File: src/rtl/dispatched_fifos.sv
// One-to-N dispatcher: a single producer stream is steered by a one-hot tag
// into per-destination FIFOs that drain independently; rejected pushes are counted.
module dispatched_fifos #(
  parameter int NUM_REQS = 4,
  parameter int WIDTH    = 8,
  parameter int DEPTH    = 4,
  parameter int CWID     = 8
) (
  input  logic                      clk,
  input  logic                      rst,
  input  logic                      push,
  input  logic [NUM_REQS-1:0]       dest,
  input  logic [WIDTH-1:0]          data_in,
  input  logic [NUM_REQS-1:0]       pop,
  output logic                      accepted,
  output logic [NUM_REQS-1:0]       empty,
  output logic [NUM_REQS-1:0]       full,
  output logic [NUM_REQS*WIDTH-1:0] flat_data_out,
  output logic [CWID-1:0]           drop_cnt
);

  localparam int PW   = (DEPTH > 1) ? $clog2(DEPTH) : 1;
  localparam int CNTW = $clog2(DEPTH + 1);

  logic [WIDTH-1:0]    mem_q  [NUM_REQS][DEPTH];
  logic [PW-1:0]       wptr_q [NUM_REQS];
  logic [PW-1:0]       wptr_d [NUM_REQS];
  logic [PW-1:0]       rptr_q [NUM_REQS];
  logic [PW-1:0]       rptr_d [NUM_REQS];
  logic [CNTW-1:0]     cnt_q  [NUM_REQS];
  logic [CNTW-1:0]     cnt_d  [NUM_REQS];
  logic [CWID-1:0]     drop_q;
  logic [CWID-1:0]     drop_d;
  logic [NUM_REQS-1:0] dest_m1;
  logic                dest_ok;
  logic [NUM_REQS-1:0] wr;
  logic [NUM_REQS-1:0] rd;

  function automatic logic [PW-1:0] next_ptr(input logic [PW-1:0] p);
    return (p == PW'(DEPTH - 1)) ? '0 : p + PW'(1);
  endfunction

  function automatic logic [CWID-1:0] sat_inc(input logic [CWID-1:0] v);
    return (v == {CWID{1'b1}}) ? v : v + CWID'(1);
  endfunction

  assign dest_m1  = dest - NUM_REQS'(1);
  assign dest_ok  = (dest != '0) && ((dest & dest_m1) == '0);
  // Uses registered full only, so pop never reaches accepted combinationally.
  assign accepted = push & dest_ok & ~|(dest & full);
  assign drop_cnt = drop_q;

  always_comb begin
    for (int i = 0; i < NUM_REQS; i++) begin
      empty[i] = (cnt_q[i] == '0);
      full[i]  = (cnt_q[i] == CNTW'(DEPTH));
      wr[i]    = accepted & dest[i];
      rd[i]    = pop[i] & ~empty[i];
    end
  end

  always_comb begin
    flat_data_out = '0;
    for (int i = 0; i < NUM_REQS; i++) begin
      if (!empty[i]) flat_data_out[i*WIDTH +: WIDTH] = mem_q[i][rptr_q[i]];
    end
  end

  always_comb begin
    drop_d = drop_q;
    if (push && !accepted) drop_d = sat_inc(drop_q);
    for (int i = 0; i < NUM_REQS; i++) begin
      wptr_d[i] = wptr_q[i];
      rptr_d[i] = rptr_q[i];
      cnt_d[i]  = cnt_q[i];
      if (wr[i]) wptr_d[i] = next_ptr(wptr_q[i]);
      if (rd[i]) rptr_d[i] = next_ptr(rptr_q[i]);
      unique case ({wr[i], rd[i]})
        2'b10:   cnt_d[i] = cnt_q[i] + CNTW'(1);
        2'b01:   cnt_d[i] = cnt_q[i] - CNTW'(1);
        default: cnt_d[i] = cnt_q[i];
      endcase
    end
  end

  always_ff @(posedge clk) begin
    if (rst) begin
      drop_q <= '0;
      for (int i = 0; i < NUM_REQS; i++) begin
        wptr_q[i] <= '0;
        rptr_q[i] <= '0;
        cnt_q[i]  <= '0;
      end
    end else begin
      drop_q <= drop_d;
      for (int i = 0; i < NUM_REQS; i++) begin
        wptr_q[i] <= wptr_d[i];
        rptr_q[i] <= rptr_d[i];
        cnt_q[i]  <= cnt_d[i];
      end
    end
  end

  // Storage carries no reset; the head is masked to zero while a lane is empty.
  always_ff @(posedge clk) begin
    for (int i = 0; i < NUM_REQS; i++) begin
      if (!rst && wr[i]) mem_q[i][wptr_q[i]] <= data_in;
    end
  end

endmodule

File: config.mk
export PLATFORM = ihp-sg13g2
export DESIGN_NAME = dispatched_fifos
export DESIGN_NICKNAME = d
export VERILOG_FILES = /design/src/rtl/dispatched_fifos.sv
export SDC_FILE = /design/constraint.sdc
export NUM_CORES = 1
export LEC_CHECK = 0
export ABC_AREA = 1
export BUFFER_PORTS_ARGS = -buffer_cell sg13g2_buf_2
export CELL_PAD_IN_SITES_DETAIL_PLACEMENT = 0
export CELL_PAD_IN_SITES_GLOBAL_PLACEMENT = 1
export CORE_MARGIN = 20
export CORE_UTILIZATION = 45
export CTS_CLUSTER_DIAMETER = 200
export DETAILED_ROUTE_END_ITERATION = 12
export PLACE_DENSITY = 0.76
export SLEW_MARGIN = 30
export SYNTH_ARGS = -nofsm -noshare
export SYNTH_HDL_FRONTEND = slang
export SYNTH_SLANG_ARGS = --single-unit
export TNS_END_PERCENT = 1
File: constraint.sdc
create_clock -name clk -period 1.9 [get_ports clk]
set_input_delay 0.38 -clock clk [delete_from_list [all_inputs] [get_ports clk]]
set_output_delay 0.38 -clock clk [all_outputs]
set_load 0.01 [all_outputs]
* Word level (Yosys, flattened, before mapping)
Memories as Yosys holds them, arrays and structs flattened.
Index checks and enable logic that the tools add are counted.
** Storage, ports and cells
- Bits in registers :: 8
- Memory bits (writable) :: 156
- Bits of input ports :: 19
- Output and inout bits :: 49
- Word-level logic and storage cells :: 193
- Memories kept :: 4
** Memories
- mem_q :: words 4, width 32, rd ports 4, clocked after memory_dff 0, write ports 1, RTL line 25 : logic [WIDTH-1:0] mem_q [NUM_REQS][DEPTH];
- cnt_q :: words 4, width 3, rd ports 4, clocked after memory_dff 0, write ports 4, RTL line 30 : logic [CNTW-1:0] cnt_q [NUM_REQS];
- rptr_q :: words 4, width 2, rd ports 4, clocked after memory_dff 0, write ports 4, RTL line 28 : logic [PW-1:0] rptr_q [NUM_REQS];
- wptr_q :: words 4, width 2, rd ports 4, clocked after memory_dff 0, write ports 4, RTL line 26 : logic [PW-1:0] wptr_q [NUM_REQS];
** Operators by class
- Add/sub/neg operators :: 18
- $lt $le $gt $ge :: 12
- Equal/unequal tests :: 21
- Mux-type cells :: 76
- Bitwise logic cells :: 37
- Reduce and logical (&&, ||, !) cells :: 24
** Operator list (count)
- 2-to-1 mux 32 bit :: 10
- 2-to-1 mux 8 bit :: 16
- OR reduction 32 bit :: 3
- binary-select mux 8 bit (select 2 bit) :: 4
- demux 8 bit (select 2 bit) :: 4
- 2-to-1 mux 2 bit :: 27
- == test 2 bit (second input constant) :: 12
- greater-or-equal comparator 3 bit (second input constant) :: 8
- NOT 2 -> 3 bit :: 8
- case mux 3 bit (2 select lines) :: 4
- adder 2 x 1 -> 2 bit (second input constant) :: 8
- adder 3 x 1 -> 3 bit (second input constant) :: 4
- == test 3 bit (second input constant) :: 4
- logical NOT 3 bit :: 4
- less-than comparator 3 x 1 -> 1 bit (second input constant) :: 4
- 2-to-1 mux 3 bit :: 4
- OR 1 bit :: 12
- subtractor 3 x 1 -> 3 bit (second input constant) :: 4
- bitwise AND 1 bit :: 10
- logical AND 1 bit :: 10
- adder 8 x 1 -> 8 bit (second input constant) :: 1
- bitwise AND 4 bit :: 2
- == test 2 x 1 -> 1 bit (second input constant) :: 4
- == test 8 bit (second input constant) :: 1
- other kinds (8) :: 20

* Logic depth before layout (Yosys ltp)
Gate-level depths: netlist of the first run.
- Depth after elaboration :: 14
- Depth in mapped cells :: 14
- Gate-level depth less buffers :: 12

* Worst setup path after synthesis of the first run
OpenSTA, ideal clock, no wires.
- Kind :: input -> register
- From :: input dest[1]
- To :: memory mem_q[2][29] (netlist bit)
- Arrival time :: 1.349 ns
- Path slack :: 0.425 ns
- Stages on the path :: 11
- Path through :: nor2_2 > nand4_1 > nand2_2 > nand3_1 > buf_2 > nor2_2 > nand2_2 > nor2_2 > buf_8 > nand2_1 > o21ai_1
** On the way
- Longest elaborated chain between the ends :: 14
- Elaborated cells between the ends (all ways) :: 37
** Ends and longest elaborated chain
- start: declaration :: RTL line 12 : input logic [NUM_REQS-1:0] dest,
- subtractor 4 x 1 -> 4 bit :: RTL line 47 : assign dest_m1 = dest - NUM_REQS'(1);
- bitwise AND 4 bit :: RTL line 48 : assign dest_ok = (dest != '0) && ((dest & dest_m1) == '0);
- logical NOT 4 bit :: RTL line 48
- logical AND 1 bit :: RTL line 48
- bitwise AND 1 bit (2 in series) :: RTL line 50 : assign accepted = push & dest_ok & ~|(dest & full);
- bitwise AND 1 bit :: RTL line 57 : wr[i] = accepted & dest[i];
- logical AND 1 bit :: RTL line 107 : if (!rst && wr[i]) mem_q[i][wptr_q[i]] <= data_in;
- 2-to-1 mux 1 bit :: RTL line 107
- 2-to-1 mux 32 bit (implied by the code) :: RTL line 107
- OR reduction 32 bit (no source line)
- 2-to-1 mux 2 bit (no source line) or 2-to-1 mux 32 bit (tied branches) (3 in series)
- end: declaration :: RTL line 25
Several ways; a longest one is shown, not always the timed one.

==> results of run 1 <==
report_power, final:
group          internal (mW)  switching (mW)  total (mW)
Clock                   2.50            1.13        3.64
Sequential              5.22           0.156        5.37
Combinational          0.825            1.30        2.13
state kept, by name, indices dropped and copies added, names as in the netlist:
| signal | count |
|---|---|
| rptr_q | 8 |
| drop_cnt | 8 |
| cnt_q | 12 |
| wptr_q | 8 |
| mem_q | 128 |
synth_stat cells:
cell type  count
o21ai_1      170
nand2b_1      53
nor3_2         2
nor2b_1       12
nand2b_2       1
nand2_1      186
buf_1         32
tiehi          1
dfrbpq_1     164
nand4_1        6
nor2_2         7
nor3_1        25
nand3_1       53
inv_1        106
xnor2_1        4
buf_8          3
buf_4          9
nor2_1        38
nand2_2        5
a21oi_1       86
buf_2         17
kinds of logic (layout without fill, tap and decap cells):
family | Yosys count | in the layout | share of synthesized area (%)
compound gates | 256 | 256 | 15.7
xor+xnor | 4 | 4 | 0.394
buf+inv | 167 | 315 | 7.90
flops | 164 | 164 | 54.5
other cells | 1 | 164 | 0.0492
simple gates | 388 | 388 | 21.5
metrics by stage:
step | cells | total power [mW] | utilization, % | setup slack, ns | cell area, um^2
after floorplan | 1143 | 6.73 | - | 0.425 | 15900
after global placement | 1238 | 7.54 | 52.0 | 0.117 | 16700
after detailed placement | 1238 | 7.56 | 52.0 | 0.0800 | 16700
after CTS | 1291 | 11.2 | 56.8 | 0.0873 | 18200
after global routing | 1291 | 11.7 | 56.8 | 0.000773 | 18200
final | 1291 | 11.1 | 56.8 | 0.188 | 18200
repair_timing:
item | CTS | global route
setup endpoints to repair | 0 | 4
setup buffers | 0 | 0
resized for setup | 0 | 3
layout make-up:
cell class | instances | area, um^2
tie cells | 164 | 1190
repair buffers | 156 | 1340
multi-input cells | 648 | 5550
inverters | 106 | 577
fillers | 1835 | 13800
clock buffers | 49 | 1500
flip-flops and latches | 164 | 8030
clock inverters | 4 | 21.8
routing by layer:
| metal | wire length (um) | part of all wire [%] | global-route usage (%) |
|---|---|---|---|
| Metal5 | 3 | 0.011 | 0 |
| Metal2 | 13900 | 51 | 17.6 |
| Metal4 | 316 | 1.2 | 0 |
| Metal3 | 13200 | 48 | 13.6 |
cell usage in the layout, fill, tap and decap left out:
master and instances:
nand2_1 185, o21ai_1 170, dfrbpq_1 164, tiehi 164
inv_1 110, a21oi_1 86, buf_2 77, buf_1 73
nand2b_1 53, nand3_1 53, nor2_1 38, buf_8 36
nor3_1 25, buf_16 16, nor2b_1 12, nor2_2 7
nand2_2 6, nand4_1 6, xnor2_1 4, buf_4 3
nor3_2 2, nand2b_2 1
final timing paths:
kind,start,endpoint,slack (ns)
setup / recovery,cnt_q[2][0],flat_data_out[17],0.19
hold / removal,rst,rptr_q[3][1],0.21
setup reg to reg,cnt_q[2][0],mem_q[2][28],0.25
hold reg to reg,mem_q[3][16],mem_q[3][16],0.28
==> impl_metrics.tcl, run 1 <==
set metrics [dict create \
    yosysTopAreaCell "dfrbpq_1" \
    routed_via_density 5.24 \
    crit_top_cell "nor2_1" \
    antenna_cells 0 \
    tns_ns 0 \
    p_leak_nw 951 \
    syn_area_um2 14800 \
    synth_seq_cells 164 \
    rows 47 \
    synth_area_leaders "dfrbpq_1, o21ai_1, nand2_1" \
    root_buffer "buf_8" \
    hold_depth 2 \
    grt_pass1_wl_um 43800 \
    cts_tree "done" \
    grt_max_degree 17 \
    crit_buf_inv 3 \
    hold_viol 0 \
    clkLatencyLatePin_ns 0.37 \
    routabilityCongestion 0.480 \
    vdd_drop_max_mv 15.9 \
    first_global_vias 7108 \
    hpwl_um 21200 \
    netlist-cell-type-count 21 \
    slew_viol_final 0 \
    wl_per_cell_um 21.3 \
    cp.depth 6 \
    whs_ns 0.212 \
    ctsHoldBuffers 0 \
    area_delta_synth_final_pct 23.5 \
    path_cells "nor2_1 -> inv_1 -> nor2_1 -> buf_1 -> a21oi_1 -> buf_2" \
    rsz0062_at_grt "no" \
    cts_buffers 49 \
    cts.sinks 164 \
    layout.nets 1308 \
    netlist.area_leader.share_pct 54.5 \
    ant_nets 0 \
    dieArea_um2 48900 \
    drc_errors 0 \
    grt_overflow_total 0 \
    ys.warnings.count 1 \
    io_buffers 67 \
    vias 6764 \
    syn_avg_cell_area_um2 15.1 \
    violations "fanout limit" \
    gr-usage-all-layers_pct 7.71 \
    ioPinCount 68 \
    cpPeakStageDelay_ns 0.22 \
    final_layout_size_suffix_gt1_share_pct 11.5 \
    status "finished, violations left" \
    powerDensity_nw_per_um2 611 \
    crit_family "buffers and inverters" \
    htree_levels 5 \
    fp.coreArea_um2 32100 \
    crit_type "flop to output port" \
    cts.path.max_buffers 3 \
    antenna_found_initial 0 \
    fp.dieH_um 221 \
    num_tap_cells 0 \
    cp.required_ns 1.52 \
    r2r_cells 13 \
    cap_violations 0 \
    crit_slowest_cell "buf_1" \
    cp_data_arrival_time_ns 1.33 \
    die-width_um 221 \
    firstDrtPassIters 4 \
    drt-initial-drc-count 282 \
    drt_wl_total_um 27400 \
    period_minus_slack_ns 1.71 \
    cp_max_fo 8 \
    fin_crit_sh_pct 90.1 \
    worst_slew_pin_slew_ns 0.331 \
    synth_cells 980 \
    max_clock_freq_mhz 584 \
    slew-limit-headroom_pct 86.8 \
    seq_area_frac_synth_pct 54.5 \
    crit_path_end_kind "output port" \
    worstSetupStartpointType "flop" \
    min_path_type "primary input to flop" \
    cts.clk_slew.worst_paths_ns 0.03 \
    setup_violations 0 \
    clock_skew_ns 0.00337 \
    start_util_pct 46.0 \
    drv_fanout 1 \
]
Note: power is estimated with default switching activity, not from simulation.
==> run 2, diff against run 1 <==
- BUFFER_PORTS_ARGS: -buffer_cell sg13g2_buf_2 -> default
- DONT_BUFFER_PORTS: default -> 1
- PLACE_DENSITY: 0.76 -> 0.73
- TNS_END_PERCENT: 1 -> default
==> run 2 against run 1 <==
The run still ends with fanout limit unresolved. Register-to-register slack worse by 0.02 ns. Power fell by 2.7%. Global-route usage shrank 0.13 points. Hold slack lost 0.15 ns.
==> impl_metrics.tcl, run 2 (synthesis results as in run 1) <==
set metrics [dict create \
    rrSetupSlack_ns 0.23 \
    clock_skew_ns 0.00677 \
    powerDensity_nw_per_um2 618 \
    p_total_mw 10.8 \
    num_tap_cells 0 \
    root_buffer "buf_8" \
    p_leak_nw 991 \
    violations "fanout limit" \
    htree_levels 5 \
    dieArea_um2 48900 \
    cts_buffers 49 \
    cap_violations 0 \
    rsz0062_at_grt "no" \
    first_global_vias 6748 \
    tns_ns 0 \
    post-cts-setup-buffers 0 \
    num-fill-cells 1824 \
    drv_fanout 1 \
    slew-limit-headroom_pct 87.6 \
    wl_per_cell_um 22.0 \
    grt_max_degree 33 \
    drt-initial-drc-count 232 \
    crit_type "flop to output port" \
    fp.dieH_um 221 \
    cts.clk_slew.worst_paths_ns 0.03 \
    cts_tree "done" \
    routed_via_density 5.27 \
    setup_violations 0 \
    hold_viol 0 \
    final_layout_size_suffix_gt1_share_pct 6.14 \
    cp.required_ns 1.52 \
    layout.nets 1238 \
    start_util_pct 46.0 \
    regToRegStartpoint "cnt_q[2][0]" \
    vdd_drop_max_mv 26.2 \
    slew_viol_final 0 \
    post_cts_resized 0 \
    cts.path.max_buffers 3 \
    antenna_found_initial 0 \
    worst_slew_pin_slew_ns 0.311 \
    setup_slack_ns 0.148 \
    die-width_um 221 \
    drc_errors 0 \
    grt_pass1_wl_um 42300 \
    hpwl_um 20900 \
    ioPinCount 68 \
    min_path_type "primary input to flop" \
    min_from "rst" \
    pre_cts_ws_ns 0.136 \
    area_delta_synth_final_pct 18.9 \
    rows 47 \
    worstSetupStartpointType "flop" \
    ctsHoldBuffers 0 \
    final_common_cell "nand2_1" \
    gr-usage-all-layers_pct 7.58 \
    hold_depth 1 \
    largest_reg_flops 128 \
    r2r_end "mem_q[2][13]" \
    status "finished, violations left" \
    most-common-layout-cells "nand2_1, o21ai_1, dfrbpq_1, tiehi, inv_1" \
    period_minus_slack_ns 1.75 \
    ff_latch_area_um2 8030 \
    cp_max_fo 5 \
    cts.sinks 164 \
    whs_ns 0.0614 \
    routabilityCongestion 0.477 \
    clkLatencyLatePin_ns 0.37 \
    antenna_cells 0 \
    multi_input_area_um2 5550 \
    vias 6437 \
    fp.coreArea_um2 32100 \
    crit_path_end_kind "output port" \
    r2r_cells 13 \
    cp_data_arrival_time_ns 1.37 \
    firstDrtPassIters 4 \
    io_buffers 0 \
    holdPathEnd "drop_cnt[7]" \
    drt_wl_total_um 26900 \
    grt_overflow_total 0 \
    ant_nets 0 \
    fin_crit_sh_pct 92.2 \
    max_clock_freq_mhz 571 \
]
[run 2: routing by layer]
| layer | wire length (um) | share of wire (%) | global-route usage, % | up-vias |
|---|---|---|---|---|
| Metal1 | - | - | - | 3623 |
| Metal2 | 13600 | 51 | 17.3 | 2773 |
| Metal3 | 13000 | 48 | 13.4 | 41 |
| Metal4 | 283 | 1.1 | 0 | 0 |
| Metal5 | 0 | 0 | 0 | - |
[run 2: cell type report]
cell class                      count  share of cell area, %
Sequential cell                   164                   45.8
Clock buffer                       49                   8.57
Clock inverter                      4                  0.124
Inverter                          106                   3.29
Timing Repair Buffer               86                   3.82
Tie cell                          164                   6.78
Multi-Input combinational cell    648                   31.6
[run 2: where the power goes]
part           switching, mW  internal, mW
clock network           1.13          2.50
logic                   1.23         0.605
registers              0.150          5.22
total                   2.51          8.32
[run 2: how the worst max path moves through the flow]
stage                startpoint            to  slack (ns)
floorplan               dest[1]  mem_q[2][29]        0.43
CTS                 cnt_q[1][0]      accepted        0.11
global route        cnt_q[1][0]      accepted      0.0005
global placement        dest[1]  mem_q[2][13]        0.17
detailed placement      dest[1]  mem_q[2][13]        0.14
finish              cnt_q[1][0]      accepted        0.15
[run 2: stage by stage]
| step | util (%) | area, um^2 | instances |
|---|---|---|---|
| global route | 54.7 | 17500 | 1221 |
| floorplan | - | 15900 | 1143 |
| detailed placement | 50.0 | 16000 | 1168 |
| global placement | 50.0 | 16000 | 1168 |
| CTS | 54.7 | 17500 | 1221 |
| finish | 54.7 | 17500 | 1221 |
[run 2: critical path: stages, from the launching register on]
cell and delay, ns:
dfrbpq_1 0.19, nor2_1 0.14, nand2_1 0.16, nand2_1 0.06
nand3_1 0.10, nand2_2 0.07, a21oi_1 0.15, buf_1 0.13
==> run 3, diff against run 2 <==
- CELL_PAD_IN_SITES_DETAIL_PLACEMENT: 0 -> 1
- CORE_UTILIZATION: 45 -> 35
- PLACE_DENSITY: 0.73 -> 0.59
==> run 3 against run 2 <==
Power up 0.55%. Flip-flop and latch count did not move. The run still ends with fanout limit unresolved. Fmax up 1.2%. Count of clock-buffer cells in the layout stayed put. Via count is 1.9% higher. Clock skew down 0.0017 ns. Largest cell class unchanged. Combinational power about the same.
==> impl_metrics.tcl, run 3 (synthesis results as in run 1) <==
set metrics [dict create \
    fp.dieH_um 245 \
    p_leak_nw 1450 \
    slew-limit-headroom_pct 86.3 \
    worstSetupStartpointType "flop" \
    r2r_end "mem_q[2][26]" \
    crit_type "flop to output port" \
    regToRegStartpoint "cnt_q[3][0]" \
    firstDrtPassIters 4 \
    cts_buffers 49 \
    drc_errors 0 \
    cts.sinks 164 \
    fp.coreArea_um2 41100 \
    stdcell_count 1220 \
    rows 53 \
    cts.clk_slew.worst_paths_ns 0.03 \
    io_buffers 0 \
    whs_ns 0.0610 \
    die-width_um 245 \
    min_path_type "primary input to flop" \
    grt_pass1_wl_um 46300 \
    ioPinCount 68 \
    drt_wl_total_um 30100 \
    status "finished, violations left" \
    num-fill-cells 2910 \
    r2r_cells 11 \
    htree_levels 5 \
    period_minus_slack_ns 1.73 \
    worst_slew_pin_slew_ns 0.345 \
    multi_input_area_um2 5550 \
    start_util_pct 35.9 \
    slew_viol_final 0 \
    largest_reg_flops 128 \
    max_clock_freq_mhz 578 \
    gr-usage-all-layers_pct 6.68 \
    startpoint "cnt_q[1][0]" \
    final_common_cell "nand2_1" \
    layout.nets 1237 \
    hold_viol 0 \
    first_global_vias 6962 \
    cap_violations 0 \
    drt-initial-drc-count 244 \
    wl_per_cell_um 24.7 \
    cts_tree "done" \
    routabilityCongestion 0.491 \
    routed_via_density 5.38 \
    ant_nets 0 \
    clkLatencyLatePin_ns 0.37 \
    holdPathEnd "drop_cnt[7]" \
    antenna_found_initial 0 \
    powerDensity_nw_per_um2 621 \
    tns_ns 0 \
    cp_max_fo 5 \
    cp_data_arrival_time_ns 1.35 \
    fin_crit_sh_pct 91.1 \
    cp.required_ns 1.52 \
    clock_skew_ns 0.00509 \
    hpwl_um 23300 \
    rrSetupSlack_ns 0.19 \
    ctsHoldBuffers 0 \
    vdd_drop_max_mv 7.57 \
    crit_path_end_kind "output port" \
    dieArea_um2 60200 \
    grt_max_degree 33 \
    violations "fanout limit" \
    antenna_cells 0 \
    vias 6559 \
    cts.path.max_buffers 3 \
    ff_latch_area_um2 8030 \
    hold_depth 1 \
    rsz0062_at_grt "yes" \
    num_tap_cells 0 \
    setup_violations 0 \
    post-cts-setup-buffers 0 \
    dp_cells 1167 \
    grt_overflow_total 0 \
    area_delta_synth_final_pct 19.0 \
    most-common-layout-cells "nand2_1, o21ai_1, dfrbpq_1, tiehi, inv_1" \
    final_layout_size_suffix_gt1_share_pct 6.31 \
    min_from "rst" \
    root_buffer "buf_8" \
    drv_fanout 1 \
]
[run 3: per-layer routing]
layer	up-vias	wire length (um)	track usage, %
Metal5	-	0	0
Metal4	0	165	0
Metal3	32	14400	11.7
Metal2	2891	15500	15.4
Metal1	3636	-	-
[run 3: where the power goes]
group / total [mW] / internal [mW] / switching [mW]
clock network: 3.67 / 2.50 / 1.17
registers: 5.38 / 5.22 / 0.162
logic: 1.85 / 0.598 / 1.25
[run 3: what timing repair did]
item	4_1_cts	5_1_grt
endpoints found under the hold margin	0	0
gates resized for setup	0	2
setup endpoints to repair	0	9
[run 3: worst max-delay path by stage]
stage,endpoint,cells after the start
2_1_floorplan,mem_q[2][29],11
3_3_place_gp,mem_q[2][26],12
3_5_place_dp,mem_q[2][26],10
4_1_cts,accepted,7
5_1_grt,accepted,7
6_report,accepted,7
[run 3: critical path: stages, from the launching register on]
cell and delay, ns:
dfrbpq_1 0.19, nor2_1 0.17, nand2_2 0.11, nand2_1 0.05, nand3_1 0.09, nand2_2 0.07, a21oi_1 0.16, buf_1 0.13
[run 3: stage by stage]
stage / power [mW] / util [%] / setup slack [ns] / area (um^2)
after floorplan: 6.73 / - / 0.425 / 15900
after global placement: 7.27 / 39.0 / 0.138 / 16000
after detailed placement: 7.30 / 39.0 / 0.0697 / 16000
after CTS: 11.0 / 42.7 / 0.0580 / 17600
after global routing: 11.4 / 42.8 / -0.00610 / 17600
final: 10.9 / 42.8 / 0.170 / 17600
[run 3: area by class of cell]
| class | count | share of cell area, % |
|---|---|---|
| clock buffers | 49 | 8.57 |
| tie cells | 164 | 6.78 |
| repair buffers | 85 | 3.85 |
| inverters | 106 | 3.29 |
| multi-input cells | 648 | 31.6 |
| flip-flops and latches | 164 | 45.8 |
| clock inverters | 4 | 0.124 |
